**config.mk**
```make
export PLATFORM = ihp-sg13g2
export DESIGN_NAME = ir_receiver
export DESIGN_NICKNAME = d
export VERILOG_FILES = /design/src/rtl/ir_pkg.sv /design/src/rtl/ir_pulse_meter.sv /design/src/rtl/ir_receiver.sv
export SDC_FILE = /design/constraint.sdc
export NUM_CORES = 1
export LEC_CHECK = 0
export BUFFER_PORTS_ARGS = -buffer_cell sg13g2_buf_2
export CAP_MARGIN = 20
export CORE_MARGIN = 25
export CORE_UTILIZATION = 64
export CTS_CLUSTER_DIAMETER = 100
export DETAILED_ROUTE_END_ITERATION = 12
export PLACE_DENSITY = 0.87
export SLEW_MARGIN = 20
export SYNTH_ARGS = -nofsm -noshare
export SYNTH_HDL_FRONTEND = slang
export SYNTH_SLANG_ARGS = --single-unit
```
**constraint.sdc**
```tcl
create_clock -name clock -period 3.8 [get_ports clock]
set_input_delay 0.38 -clock clock [delete_from_list [all_inputs] [get_ports clock]]
set_output_delay 0.38 -clock clock [all_outputs]
set_load 0.05 [all_outputs]
```
**src/rtl/ir_pkg.sv**
```systemverilog
// Shared types and constants for the IR receive path: symbol classes, FSM states,
// width-class thresholds and the width-counter sizing helper.
package ir_pkg;

    localparam int FRAME_BITS     = 32;
    localparam int BASE_DELAY_DEF = 250;
    localparam int TIMEOUT_DEF    = 8 * BASE_DELAY_DEF;

    typedef enum logic [2:0] {
        SYM_GLITCH,
        SYM_ONE,
        SYM_HDR,
        SYM_ZERO,
        SYM_LONG
    } sym_t;

    typedef enum logic [1:0] {
        IDLE,
        PREAMBLE,
        DATA,
        STOP
    } state_t;

    typedef struct packed {
        logic [31:0] one_min;
        logic [31:0] hdr_min;
        logic [31:0] zero_min;
        logic [31:0] long_min;
    } thr_t;

    // Class boundaries sit halfway between the nominal B, 2B and 3B widths.
    function automatic thr_t class_thresholds(input int base);
        thr_t t;
        t.one_min  = 32'(base / 2);
        t.hdr_min  = 32'((3 * base) / 2);
        t.zero_min = 32'((5 * base) / 2);
        t.long_min = 32'((7 * base) / 2);
        return t;
    endfunction

    function automatic int cnt_width(input int timeout);
        return $clog2(timeout + 1);
    endfunction

    localparam int CNT_W = cnt_width(TIMEOUT_DEF);

endpackage

```
**src/rtl/ir_pulse_meter.sv**
```systemverilog
// Synchronises the IR line, detects edges and classifies the width of each phase
// that just ended; the saturating counter also drives the stuck-line timeout flag.
module ir_pulse_meter
    import ir_pkg::*;
#(
    parameter int BASE_DELAY = BASE_DELAY_DEF,
    parameter int TIMEOUT    = 8 * BASE_DELAY
) (
    input  logic i_clock,
    input  logic i_reset,
    input  logic i_rx_port,
    output logic o_rise,
    output logic o_fall,
    output sym_t o_class,
    output logic o_timeout
);

    localparam int            CW      = cnt_width(TIMEOUT);
    localparam thr_t          THR     = class_thresholds(BASE_DELAY);
    localparam logic [CW-1:0] CNT_MAX = CW'(TIMEOUT);

    logic [1:0]    r_sync;
    logic          r_s_d;
    logic [CW-1:0] r_cnt;
    logic          w_rx_s;
    logic          w_edge;
    logic [31:0]   w_width;

    assign w_rx_s = r_sync[1];
    assign o_rise = w_rx_s & ~r_s_d;
    assign o_fall = ~w_rx_s & r_s_d;
    assign w_edge = o_rise | o_fall;

    always_ff @(posedge i_clock or posedge i_reset) begin
        if (i_reset) begin
            r_sync <= 2'b00;
            r_s_d  <= 1'b0;
            r_cnt  <= '0;
        end else begin
            r_sync <= {r_sync[0], i_rx_port};
            r_s_d  <= w_rx_s;
            if (w_edge) begin
                r_cnt <= '0;
            end else if (r_cnt != CNT_MAX) begin
                r_cnt <= r_cnt + 1'b1;
            end
        end
    end

    // On an edge cycle r_cnt still holds the width of the phase that just ended.
    assign w_width   = 32'(r_cnt);
    assign o_timeout = (r_cnt == CNT_MAX);

    always_comb begin
        o_class = SYM_LONG;
        if (w_width < THR.one_min) begin
            o_class = SYM_GLITCH;
        end else if (w_width < THR.hdr_min) begin
            o_class = SYM_ONE;
        end else if (w_width < THR.zero_min) begin
            o_class = SYM_HDR;
        end else if (w_width < THR.long_min) begin
            o_class = SYM_ZERO;
        end
    end

endmodule

```
**src/rtl/ir_receiver.sv**
```systemverilog
// IR frame decoder: preamble count, 32 data bits MSB first, stop symbol; word out
// with a one-cycle strobe 3 clocks after the stop falling edge, one-cycle error strobe.
module ir_receiver
    import ir_pkg::*;
#(
    parameter int BASE_DELAY = BASE_DELAY_DEF,
    parameter int HDR_MIN    = 16,
    parameter int TIMEOUT    = 8 * BASE_DELAY
) (
    input  logic        clock,
    input  logic        reset,
    input  logic        rx_enable,
    input  logic        rx_port,
    output logic [31:0] rx_data,
    output logic        rx_received,
    output logic        rx_error,
    output logic        rx_busy
);

    localparam logic [5:0] HDR_MIN_C  = 6'(HDR_MIN);
    localparam logic [5:0] LAST_BIT_C = 6'(FRAME_BITS - 1);

    state_t                r_state, w_state_nx;
    logic [5:0]            r_hdr_cnt, w_hdr_nx;
    logic [5:0]            r_bit_cnt, w_bit_nx;
    logic [FRAME_BITS-1:0] r_shift, w_shift_nx;
    sym_t                  r_hi_cls, w_hi_nx;
    logic [31:0]           r_data;
    logic                  r_received, r_error;
    logic                  w_rise, w_fall, w_timeout;
    sym_t                  w_cls;
    logic                  w_is_bit, w_done, w_err;

    ir_pulse_meter #(
        .BASE_DELAY (BASE_DELAY),
        .TIMEOUT    (TIMEOUT)
    ) u_meter (
        .i_clock   (clock),
        .i_reset   (reset),
        .i_rx_port (rx_port),
        .o_rise    (w_rise),
        .o_fall    (w_fall),
        .o_class   (w_cls),
        .o_timeout (w_timeout)
    );

    assign w_is_bit = (w_cls == SYM_ONE) || (w_cls == SYM_ZERO);

    always_comb begin
        w_state_nx = r_state;
        w_hdr_nx   = r_hdr_cnt;
        w_bit_nx   = r_bit_cnt;
        w_shift_nx = r_shift;
        w_hi_nx    = r_hi_cls;
        w_done     = 1'b0;
        w_err      = 1'b0;
        if (!rx_enable) begin
            w_state_nx = IDLE;
        end else if (r_state == IDLE) begin
            if (w_rise) w_state_nx = PREAMBLE;
        end else if (w_timeout) begin
            w_err = 1'b1;
        end else if (w_rise && (w_cls != r_hi_cls)) begin
            w_err = 1'b1;
        end else if (w_fall) begin
            // High phases drive all decisions; the low phase is only cross-checked.
            w_hi_nx = w_cls;
            case (r_state)
                PREAMBLE: begin
                    if (w_cls == SYM_HDR) begin
                        if (r_hdr_cnt != 6'd63) w_hdr_nx = r_hdr_cnt + 6'd1;
                    end else if (w_is_bit && (r_hdr_cnt >= HDR_MIN_C)) begin
                        w_state_nx = DATA;
                        w_shift_nx = {r_shift[FRAME_BITS-2:0], (w_cls == SYM_ONE)};
                        w_bit_nx   = 6'd1;
                    end else begin
                        w_err = 1'b1;
                    end
                end
                DATA: begin
                    if (w_is_bit) begin
                        w_shift_nx = {r_shift[FRAME_BITS-2:0], (w_cls == SYM_ONE)};
                        w_bit_nx   = r_bit_cnt + 6'd1;
                        if (r_bit_cnt == LAST_BIT_C) w_state_nx = STOP;
                    end else begin
                        w_err = 1'b1;
                    end
                end
                STOP: begin
                    if (w_cls == SYM_HDR) w_done = 1'b1;
                    else                  w_err  = 1'b1;
                end
                default: w_state_nx = IDLE;
            endcase
        end
        if (w_err || w_done || (w_state_nx == IDLE)) begin
            w_state_nx = IDLE;
            w_hdr_nx   = '0;
            w_bit_nx   = '0;
            w_shift_nx = '0;
            w_hi_nx    = SYM_GLITCH;
        end
    end

    always_ff @(posedge clock or posedge reset) begin
        if (reset) begin
            r_state    <= IDLE;
            r_hdr_cnt  <= '0;
            r_bit_cnt  <= '0;
            r_shift    <= '0;
            r_hi_cls   <= SYM_GLITCH;
            r_data     <= '0;
            r_received <= 1'b0;
            r_error    <= 1'b0;
        end else begin
            r_state    <= w_state_nx;
            r_hdr_cnt  <= w_hdr_nx;
            r_bit_cnt  <= w_bit_nx;
            r_shift    <= w_shift_nx;
            r_hi_cls   <= w_hi_nx;
            r_received <= w_done;
            r_error    <= w_err;
            if (w_done) r_data <= r_shift;
        end
    end

    assign rx_data     = r_data;
    assign rx_received = r_received;
    assign rx_error    = r_error;
    assign rx_busy     = (r_state != IDLE);

endmodule
```
==> summary.md, run 1 <==
| Metric | Value |
|---|---|
| Crit path max-delay family | `simple AND/OR/NAND/NOR gates` |
| Max_slew headroom | `76.6%` |
| Yosys warns | `1` |
| Cells after synthesis | `~460` |
| Total gr overflow | `0` |
| Initial antenna violation count | `0` |
| Initial DRC count | `between 200 and 250` |
| Clock Latency Late Sink | `between 0.3 and 0.4 ns` |
| CP Launch Type | `flip-flop` |
| Num CTS Buffers | `17` |
| Final Max Slew Viols | `0` |
| DR WL/cell | `25.7 microns` |
| Die H | `approximately 170 microns` |
| Outcome | `finished, violations left` |
| Die width | `168 microns` |
| Dpl ws | `roughly 1.5 ns` |
| CTS tree | `done` |
| Root buffer cell | `buf_4` |
| Reg power frac | `about two thirds` |
| Sum of buffers and inverters on the critical path | `3` |
| Worst path max stage delay | `between 0.4 and 0.5 ns` |
| Synth Net Count | `between 400 and 500` |
| Routed WL | `between 10,000 and 15,000 microns` |
| Pleak | `305 nW` |
| Dpl hpwl | `around 11,000 microns` |
| Tap Cells | `0` |
| Shortest period the worst path allows | `about 2.3 ns` |
| Post-CTS Resized | `0` |
| CTS sink cnt | `97` |
| IR drop worst, VDD | `around 3.5 mV` |
| Fin. Hold Viols | `0` |
| Pre-Repair DR Iteration Count | `4` |
| Post-route antenna net violation count | `0` |
| Clk pwr share | `~29%` |
| Clk slew on worst S/H paths | `roughly 0.04 ns` |
| Row cnt | `30` |
| Residual DRC | `0` |
| Final worst-path cycle share | `between 60% and 70%` |
| Worst slew pin tran | `around 0.59 ns` |
| Net Sw Frac | `~15%` |
| FF/Latch Area | `0.00475 sq mm` |
| Via count | `~3,500` |
| Synth Register Bits | `97` |
| Largest net degree at the start of global routing | `17` |
| Syn avg cell area | `between 15 and 20 sq um` |
| Required time worst endpoint | `approximately 4 ns` |
| Area growth, synth to finish | `5.86%` |
| CP Class | `reg2reg` |
| Worst-path cell chain | `buf_1, nand4_1, a21oi_2, or2_2, a21oi_2, a221oi_1, nand4_1, buf_1, buf_1, a21oi_1` |
| Max Clk Rate | `~430 MHz` |
| Via/cell ratio | `~6.6` |
| Post-CTS Setup Bufs | `0` |
| Count of different cell masters after synthesis | `34` |
| Fillers | `approximately 570` |
| First-pass GRT wire length | `around 23,000 microns` |
| Logic pwr share | `approximately 2.7%` |
| P_sw | `between 0.2 and 0.3 mW` |
| Final setup violating endpoints | `0` |
| Worst-case clock buffer depth | `2` |
| Clk_skew | `around 0.0035 ns` |
| Initial Util | `about two thirds` |
| Vias in the first global route | `around 3,600` |
| Max-cap violations | `0` |
| P_int | `around 1.7 mW` |
| CP arrival | `approximately 2.5 ns` |
| Die ar. | `around 0.028 sq mm` |
| GP Congestion | `a little under 0.5` |
| RSZ-0062 raised after global routing | `no` |
| GRT Total Usage | `between 6 and 7%` |
| Share of cells above drive strength 1 | `19.3%` |
| CP max stage cell | `nand4_1` |
| Failing checks | `fanout limit` |
| Seq/Total Area, Yosys | `between 50% and 60%` |
| Hold buffers post-CTS | `0` |
| CP Max Fanout | `8` |
| Final Worst Setup Slack | `~1.5 ns` |
| PortBufs | `38` |
| Mapped Area | `about 0.0088 sq mm` |
| Multi-input logic area | `approximately 0.0034 sq mm` |
| Post-route setup TNS | `0 ns` |
| Total power draw | `2.03 mW` |
| Max-fanout violation count | `1` |
| Hold WC Path Type | `in2reg` |
| Nets | `around 530` |
| H-tree Lvls | `4` |
| CORE AREA | `roughly 0.013 sq mm` |
| Crit. End Element | `flip-flop` |
| Power density over the cells | `217 mW/mm^2` |
| ANT cells | `0` |
| I/O pins | `39` |
| Crit path top cell by count | `buf_1` |
final cells by class:
class                           count  area share (%)
Clock buffer                       17            4.18
Clock inverter                     15           0.872
Inverter                           12           0.697
Multi-Input combinational cell    313            36.5
Sequential cell                    97            50.7
Timing Repair Buffer               81            7.01
registers in the layout, indices dropped and copies added, names as in the netlist, 2 cells and up:
| name | flops |
|---|---|
| rx_data | 32 |
| r_hdr_cnt | 6 |
| r_state | 2 |
| u_meter.r_cnt | 11 |
| u_meter.r_sync | 2 |
| r_shift | 32 |
| r_hi_cls | 3 |
| r_bit_cnt | 6 |
cell families (layout without fill, tap and decap cells):
family / count (synthesis) / after routing / synth area share [%]
compound gates: 105 / 105 / 13.5
mux: 32 / 32 / 6.56
buf+inv: 51 / 125 / 7.65
simple gates: 161 / 161 / 16.2
flops: 97 / 97 / 53.7
xor+xnor: 15 / 15 / 2.46
power by group through the flow:
stage	sequential, mW	combinational [mW]	clock (mW)
after floorplan	1.41	0.0647	0
after global placement	1.41	0.0524	0
after detailed placement	1.41	0.0539	0
after CTS	1.39	0.0546	0.596
after global routing	1.39	0.0605	0.632
final	1.39	0.0543	0.583
worst paths after layout:
check / start / to / slack (ns) / cells past startpoint
max: u_meter.r_cnt[5] / r_shift[7] / 1.49 / 10
min: rx_port / u_meter.r_sync[0] / 0.14 / 1
max reg2reg: u_meter.r_cnt[5] / r_shift[7] / 1.49 / 10
min reg2reg: u_meter.r_sync[0] / u_meter.r_sync[1] / 0.20 / 0
max in group asynchronous: reset / rx_error / 2.57 / 6
min in group asynchronous: reset / r_shift[17] / 0.32 / 2
stage by stage:
step / utilization [%] / cell area [sq um] / hold slack, ns / cells
floorplan: - / 8850 / 0.184 / 461
global placement: 67.0 / 8890 / 0.186 / 503
detailed placement: 67.0 / 8890 / 0.187 / 503
CTS: 70.5 / 9370 / 0.116 / 535
global route: 70.5 / 9370 / 0.107 / 535
finish: 70.5 / 9370 / 0.136 / 535
cell usage in the layout, fill, tap and decap left out, drive strengths merged, types with 7 or more instances in the layout:
cell,synthesis,layout
buf,39,98
dfrbpq,97,97
a21oi,53,53
nand2,47,47
o21ai,43,43
nor2,37,37
mux2,32,32
inv,12,27
and2,16,16
nand3,14,14
nor3,13,13
nand4,10,10
xor2,8,8
xnor2,7,7
metal layers:
layer / global-route usage [%] / vias to the layer above / routed length, microns
Metal3: 10.3 / 100 / 5820
Metal4: 0.0635 / 0 / 463
Metal5: 0 / - / 0
Metal2: 18.0 / 1628 / 7470
Metal1: - / 1804 / -
synth_stat cells, drive strengths merged:
library cell	count	area (sq um)
a21o	4	50.8
a21oi	53	677
a221oi	5	72.6
and2	16	145
and3	2	25.4
and4	1	14.5
buf	39	611
dfrbpq	97	4750
inv	12	65.3
mux2	32	581
nand2	47	341
nand2b	2	18.1
nand3	14	127
nand3b	5	63.5
nand4	10	109
nor2	37	301
nor2b	1	9.07
nor3	13	125
nor4	5	65.3
o21ai	43	390
or2	5	47.2
or3	2	25.4
or4	1	14.5
xnor2	7	102
xor2	8	116
Power figures use the tool's default switching activity.
==> run 2: changes to the inputs <==
--- a/config.mk
+++ b/config.mk
@@ -8,10 +8,10 @@
 export BUFFER_PORTS_ARGS = -buffer_cell sg13g2_buf_2
 export CAP_MARGIN = 20
 export CORE_MARGIN = 25
-export CORE_UTILIZATION = 64
+export CORE_UTILIZATION = 54
 export CTS_CLUSTER_DIAMETER = 100
 export DETAILED_ROUTE_END_ITERATION = 12
-export PLACE_DENSITY = 0.87
+export PLACE_DENSITY = 0.78
 export SLEW_MARGIN = 20
 export SYNTH_ARGS = -nofsm -noshare
 export SYNTH_HDL_FRONTEND = slang
==> constraint.sdc (replaced) <==
create_clock -name clock -period 2 [get_ports clock]
set_input_delay 0.2 -clock clock [delete_from_list [all_inputs] [get_ports clock]]
set_output_delay 0.2 -clock clock [all_outputs]
set_load 0.05 [all_outputs]
==> run 2 against run 1 <==
Against the previous run: non-clock buffer count grew 10; register-to-register slack lost 1.3 ns; count of clock-buffer cells in the layout is the same; critical path type unchanged; fmax grew 26%; the run still ends with fanout limit unresolved; final area grew 1.4%; critical path depth is the same; routed wire length grew 1.1%; die area grew 13%; clock skew grew 0.0077 ns.
==> summary.md, run 2 (synthesis results as in run 1) <==
| Metric | Value |
|---|---|
| Max Clk Rate | `543 MHz (+26%)` |
| Total power draw | `3.87 mW (+90%)` |
| CORE AREA | `0.0159 sq mm (+19%)` |
| Initial Util | `55.8% (-11 points)` |
| Row cnt | `33 (+10%)` |
| CP Max Fanout | `6 (-2)` |
| # placed instances | `510 (+1.4%)` |
| Final Max Slew Viols | `0 (unchanged)` |
| Metal4 track demand over resource | `0% (-0.064 points)` |
| Routed WL | `13,900 microns (+1.1%)` |
| CP max stage cell | `dfrbpq_1` |
| Worst slew pin tran | `0.356 ns (-0.232 ns)` |
| CP Launch Type | `flip-flop` |
| Residual DRC | `0 (unchanged)` |
| First-pass GRT wire length | `22,900 microns (+0.98%)` |
| Fin. Hold Viols | `0 (unchanged)` |
| Initial antenna violation count | `0 (unchanged)` |
| Crit. End Element | `flip-flop` |
| CP arrival | `2.04 ns (-0.48 ns)` |
| Area growth, synth to finish | `7.30%` |
| Max-cap violations | `0 (unchanged)` |
| CP Class | `reg2reg` |
| CTS tree | `done` |
| Clk slew on worst S/H paths | `0.04 ns (about the same)` |
| Tap Cells | `0 (unchanged)` |
| Worst path max stage delay | `0.21 ns (-0.25 ns)` |
| Crit path top cell by count | `buf_1` |
| Max-fanout violation count | `1 (unchanged)` |
| Sum of buffers and inverters on the critical path | `3 (unchanged)` |
| Metal3 Usage GRT | `9.50% (-0.81 points)` |
| Post-route antenna net violation count | `0 (unchanged)` |
| H-tree Lvls | `4 (unchanged)` |
| Root buffer cell | `buf_4` |
| Commonest non-fill, non-tap cell in the layout | `dfrbpq_1` |
| DR WL/cell | `25.5 microns (-0.74%)` |
| Shortest period the worst path allows | `1.84 ns (-0.473 ns)` |
| Power density over the cells | `407 mW/mm^2 (+88%)` |
| R2R depth | `10 (unchanged)` |
| Via count | `3,534 (+0.057%)` |
| Largest net degree at the start of global routing | `17 (unchanged)` |
| Post-route setup TNS | `0 ns (unchanged)` |
| Worst-case clock buffer depth | `2 (unchanged)` |
| Clk_skew | `0.0112 ns (+0.00773 ns)` |
| CP Depth | `10 (unchanged)` |
| IR drop worst, VDD | `3.58 mV (+3.4%)` |
| Most frequent cells in the layout | `dfrbpq_1 (97), buf_2 (49), nand2_1 (47), o21ai_1 (43), buf_1 (39)` |
| Pleak | `452 nW (+48%)` |
| Nets | `536 (+1.9%)` |
| Final setup violating endpoints | `0 (unchanged)` |
| Fin cells | `545 (+1.9%)` |
| Via/cell ratio | `6.48 (-1.8%)` |
| Die ar. | `0.0317 sq mm (+13%)` |
| Required time worst endpoint | `2.20 ns (-1.81 ns)` |
| Die width | `178 microns (+6.2%)` |
| Total gr overflow | `0 (unchanged)` |
| Hold path cells | `3 (+2)` |
| Final worst-path cycle share | `92.0% (+31 points)` |
| Max_slew headroom | `85.8% (+9.2 points)` |
| Pre-Repair DR Iteration Count | `5 (+1)` |
| Clock Latency Late Sink | `0.34 ns (about the same)` |
| CTS sink cnt | `97 (unchanged)` |
| PortBufs | `38 (unchanged)` |
| Post-Route Utilization | `59.8% (-11 points)` |
| Dpl hpwl | `10,500 microns (-0.53%)` |
| Initial DRC count | `231 (+12%)` |
| Outcome | `finished, violations left` |
| Hold WC Path Type | `in2reg` |
| Worst-path cell chain | `buf_1, nor4_2, nor4_1, o21ai_1, a21oi_2, a221oi_1, nand4_1, buf_1, buf_1, a221oi_1` |
| GRT Total Usage | `6.21% (-0.66 points)` |
| Reg2Reg Setup Slack | `0.16 ns (-1.33 ns)` |
| Dpl cell area | `0.00898 sq mm (+0.98%)` |
| I/O pins | `39 (unchanged)` |
| Metal2 Use GR | `16.1% (-1.9 points)` |
| GP Congestion | `0.490 (about the same)` |
| Die H | `178 microns (+6.2%)` |
| Vias in the first global route | `3,650 (+2.7%)` |
| Crit path max-delay family | `compound AO/OA/AOI/OAI gates` |
| Num CTS Buffers | `17 (unchanged)` |
| Failing checks | `fanout limit` |
| Share of cells above drive strength 1 | `21.5% (+2.2 points)` |
| Global routing's busiest layer | `Metal2` |
| Design area | `0.00949 sq mm (+1.4%)` |
| ANT cells | `0 (unchanged)` |
-- run 2: power by group --
group          total [mW]  switching [mW]  internal, mW
Clock                1.11           0.484         0.626
Sequential           2.65          0.0138          2.63
Combinational       0.108          0.0734        0.0342
-- run 2: worst reg2reg max path, stage delays in order, from the launching register on --
cell	delay, ns
dfrbpq_1	0.21
buf_1	0.13
nor4_2	0.18
nor4_1	0.08
o21ai_1	0.16
a21oi_2	0.13
a221oi_1	0.21
nand4_1	0.18
buf_1	0.14
buf_1	0.17
a221oi_1	0.11
-- run 2: final timing paths --
path,from,end
min in group asynchronous,reset,r_shift[16]
max in group asynchronous,reset,rx_data[27]
setup / recovery,u_meter.r_cnt[0],r_bit_cnt[5]
setup reg to reg,u_meter.r_cnt[0],r_bit_cnt[5]
hold reg to reg,u_meter.r_sync[0],u_meter.r_sync[1]
hold / removal,rx_enable,r_state[1]
-- run 2: timing repair --
action / 4_1_cts / 5_1_grt
gates resized for setup: 0 / 1
hold buffers: 1 / 0
endpoints found under the hold margin: 1 / 0
setup endpoints to repair: 0 / 14
setup buffers: 0 / 2
-- run 2: final cells by class --
cell class | count | area [sq um]
Sequential cell | 97 | 4750
Inverter | 12 | 67.1
Multi-Input combinational cell | 313 | 3420
Fill cell | 808 | 6370
Timing Repair Buffer | 91 | 782
Clock buffer | 17 | 392
Clock inverter | 15 | 81.6
-- run 2: metal layers --
layer | vias up | wire (microns)
Metal5 | - | 0
Metal4 | 0 | 542
Metal3 | 75 | 6000
Metal2 | 1646 | 7370
Metal1 | 1813 | -
-- run 2: per-stage QoR --
stage,hold slack [ns],worst slack (ns)
4_1_cts,0.0710,0.130
5_1_grt,0.0705,-0.0291
2_1_floorplan,0.184,0.532
3_3_place_gp,0.184,0.221
6_report,0.0863,0.159
3_5_place_dp,0.187,0.137
==> run 3: changes to the inputs <==
--- a/config.mk
+++ b/config.mk
@@ -8,11 +8,12 @@
 export BUFFER_PORTS_ARGS = -buffer_cell sg13g2_buf_2
 export CAP_MARGIN = 20
 export CORE_MARGIN = 25
-export CORE_UTILIZATION = 54
+export CORE_UTILIZATION = 53
 export CTS_CLUSTER_DIAMETER = 100
 export DETAILED_ROUTE_END_ITERATION = 12
 export PLACE_DENSITY = 0.78
 export SLEW_MARGIN = 20
 export SYNTH_ARGS = -nofsm -noshare
 export SYNTH_HDL_FRONTEND = slang
+export SYNTH_HIERARCHICAL = 1
 export SYNTH_SLANG_ARGS = --single-unit
==> run 3 against run 2 <==
Against the previous run: utilization is 4.6 points higher; first-iteration DRC count increased by 3.9%; count of clock-buffer cells in the layout is the same; die area is 3.3% lower; critical path depth rose by 4; largest cell class unchanged; register-to-register slack got worse by 0.26 ns; total power rose by 0.48%; sequential share of layout area down 0.93 points; the run ends with fanout limit, setup timing unresolved; synthesized area fell by 6.3%; clock power about the same; combinational power up 12%; clock skew shrank 0.0057 ns.
==> summary.md, run 3 <==
| Metric | Value |
|---|---|
| Syn avg cell area | `21.6 sq um (+12%)` |
| Fin cells | `512 (-6.1%)` |
| Top cells by area, synth | `dfrbpq_1 (57%), mux2_1 (15%), and2_1 (5.5%)` |
| First-pass GRT wire length | `20,300 microns (-11%)` |
| Pre-Repair DR Iteration Count | `4 (-1)` |
| Final Worst Setup Slack | `-0.103 ns (-0.262 ns)` |
| Root buffer cell | `buf_4` |
| CP Launch Type | `flip-flop` |
| Initial DRC count | `240 (+3.9%)` |
| Total gr overflow | `0 (unchanged)` |
| Max Clk Rate | `475 MHz (-12%)` |
| Initial antenna violation count | `0 (unchanged)` |
| Worst slew pin tran | `0.252 ns (-0.104 ns)` |
| Failing checks | `fanout limit, setup timing` |
| Most frequent cells in the layout | `dfrbpq_1 (92), mux2_1 (67), and2_1 (50), buf_1 (48), buf_2 (47)` |
| # placed instances | `456 (-11%)` |
| I/O pins | `39 (unchanged)` |
| Post-route antenna net violation count | `0 (unchanged)` |
| Max-cap violations | `0 (unchanged)` |
| Row cnt | `32 (-3.0%)` |
| Via/cell ratio | `6.12 (-5.6%)` |
| CTS sink cnt | `97 (unchanged)` |
| Vias in the first global route | `3,172 (-13%)` |
| H-tree Lvls | `4 (unchanged)` |
| Worst-path cell chain | `nand3_1, nor4_2, o21ai_1, or2_1, a22oi_1, buf_2, nor2b_2, nand4_1, a221oi_1, o21ai_1, a21oi_2, buf_8, buf_16, nor2b_2` |
| Die ar. | `0.0307 sq mm (-3.3%)` |
| Synth top area share | `57.3% (+3.6 points)` |
| GRT Total Usage | `5.74% (-0.47 points)` |
| Final Max Slew Viols | `0 (unchanged)` |
| Via count | `3,134 (-11%)` |
| Yosys warns | `4 (+3)` |
| Count of different cell masters after synthesis | `34 (unchanged)` |
| Clk_skew | `0.00554 ns (-0.00569 ns)` |
| Seq/Total Area, Yosys | `57.3% (+3.6 points)` |
| Pleak | `404 nW (-11%)` |
| RSZ-0062 raised after global routing | `yes` |
| Die width | `175 microns (-1.6%)` |
| IR drop worst, VDD | `5.79 mV (+62%)` |
| Most common cell in the netlist | `dfrbpq_1` |
| Crit path max-delay family | `simple AND/OR/NAND/NOR gates` |
| Crit. End Element | `flip-flop` |
| Fin. Hold Viols | `0 (unchanged)` |
| Max_slew headroom | `90.0% (+4.2 points)` |
| GP Congestion | `0.512 (+4.5%)` |
| CP arrival | `2.32 ns (+0.28 ns)` |
| Outcome | `finished, violations left` |
| Synth Net Count | `388 (-17%)` |
| Num CTS Buffers | `17 (unchanged)` |
| Cells after synthesis | `384 (-17%)` |
| Largest area contributor in the netlist | `dfrbpq_1` |
| Dpl ws | `-0.117 ns (-0.254 ns)` |
| Worst-case clock buffer depth | `2 (unchanged)` |
| Top post-synthesis cells by count | `dfrbpq_1 (97), mux2_1 (67), and2_1 (50), nor2_1 (21), o21ai_1 (18)` |
| Final setup violating endpoints | `48 (+48)` |
| Post-Route Utilization | `64.5% (+4.6 points)` |
| Tap Cells | `0 (unchanged)` |
| Required time worst endpoint | `2.22 ns (+0.02 ns)` |
| Routed WL | `12,900 microns (-7.6%)` |
| Sum of buffers and inverters on the critical path | `3 (unchanged)` |
| Synth Register Bits | `97 (unchanged)` |
| CP Depth | `14 (+4)` |
| Hold path cells | `3 (unchanged)` |
| Hold WC Path Type | `in2reg` |
| Dpl hpwl | `9240 microns (-12%)` |
| Share of cells above drive strength 1 | `18.6% (-2.9 points)` |
| CP Class | `reg2reg` |
| Clk slew on worst S/H paths | `0.04 ns (about the same)` |
| Commonest non-fill, non-tap cell in the layout | `dfrbpq_1` |
| Worst path max stage delay | `0.20 ns (about the same)` |
| DR WL/cell | `25.1 microns (-1.7%)` |
| Mapped Area | `0.00829 sq mm (-6.3%)` |
| Area growth, synth to finish | `16.9%` |
| ANT cells | `0 (unchanged)` |
| Top_reg_cell synth | `dfrbpq_1` |
| CTS tree | `done` |
| Nets | `503 (-6.2%)` |
| Initial Util | `55.1% (-0.63 points)` |
| Power density over the cells | `401 mW/mm^2 (-1.6%)` |
| Shortest period the worst path allows | `2.10 ns (+0.262 ns)` |
| Clock Latency Late Sink | `0.34 ns (about the same)` |
| Residual DRC | `0 (unchanged)` |
| Final worst-path cycle share | `105% (+13 points)` |
| CORE AREA | `0.0150 sq mm (-5.2%)` |
| CP max stage cell | `dfrbpq_2` |
| R2R depth | `14 (+4)` |
| PortBufs | `38 (unchanged)` |
| CP Max Fanout | `8 (+2)` |
| Max-fanout violation count | `1 (unchanged)` |
| Die H | `175 microns (-1.6%)` |
| Largest net degree at the start of global routing | `17 (unchanged)` |
==> run 3: cell types whose count changed after synthesis, sizes merged, moves of 25 or more <==
| cell | previous run | this run |
|---|---|---|
| a21oi | 53 | 10 |
| mux2 | 32 | 67 |
| nand2 | 47 | 12 |
| and2 | 16 | 50 |
| buf | 39 | 14 |
| o21ai | 43 | 18 |
==> run 3: per-layer routing <==
layer / track usage (%) / routed length, microns
Metal2: 14.9 / 6950
Metal3: 8.70 / 5480
Metal4: 0 / 423
Metal5: 0 / 0
==> run 3: path summary, 6_finish.rpt <==
check,start,to,slack [ns]
setup / recovery,u_meter/r_cnt[4],r_hdr_cnt[5],-0.10
hold / removal,rx_enable,rx_error,0.09
setup reg to reg,u_meter/r_cnt[4],r_hdr_cnt[5],-0.10
hold reg to reg,u_meter/r_sync[0],u_meter/r_sync[1],0.19
max in group asynchronous,reset,r_shift[17],1.25
min in group asynchronous,reset,u_meter/r_cnt[1],0.19
==> run 3: final cells by class <==
| class | instances | area (sq um) |
|---|---|---|
| clock buffer | 17 | 392 |
| clock inverter | 15 | 81.6 |
| fill | 697 | 5350 |
| inverter | 9 | 49.0 |
| multi-input combinational | 264 | 3200 |
| sequential | 97 | 4760 |
| timing repair buffer | 110 | 1210 |
==> run 3: report_power, final <==
part / internal [mW] / switching [mW]
Combinational: 0.0520 / 0.0688
Clock: 0.627 / 0.490
Sequential: 2.64 / 0.0113
Total: 3.31 / 0.570
==> run 3: worst reg2reg max path, stage by stage, from the launching register on <==
cell and delay (ns):
dfrbpq_2 0.20, nand3_1 0.16, nor4_2 0.18, o21ai_1 0.09, or2_1 0.11, a22oi_1 0.11, buf_2 0.12, nor2b_2 0.14
nand4_1 0.14, a221oi_1 0.19, o21ai_1 0.16, a21oi_2 0.11, buf_8 0.12, buf_16 0.08, nor2b_2 0.09
==> run 3: cells by family (layout without fill, tap and decap cells) <==
| kind of cell | after synthesis | count (layout) | synth area share, % |
|---|---|---|---|
| XOR/XNOR | 16 | 16 | 2.80 |
| flip-flops | 97 | 97 | 57.3 |
| AO/OA/AOI/OAI | 38 | 38 | 4.72 |
| multiplexers | 67 | 67 | 14.7 |
| AND/OR/NAND/NOR | 143 | 143 | 15.9 |
| buffers and inverters | 23 | 151 | 4.57 |
==> run 3: metrics by stage <==
| step | TNS, ns | cell area, sq um | hold WS [ns] | total power, mW |
|---|---|---|---|---|
| floorplan | 0 | 8300 | 0.184 | 2.77 |
| global placement | -0.877 | 8820 | 0.186 | 2.78 |
| detailed placement | -4.18 | 8820 | 0.184 | 2.79 |
| CTS | -0.00581 | 9380 | 0.0376 | 3.90 |
| global route | -10.62 | 9690 | 0.0634 | 4.00 |
| finish | -3.78 | 9690 | 0.0917 | 3.89 |
==> run 3: repair_timing <==
action	CTS	global route
setup buffers	7	18
pin swaps	5	13
gates resized for setup	3	24
hold buffers	1	0
setup endpoints to repair	59	81
endpoints found under the hold margin	1	0
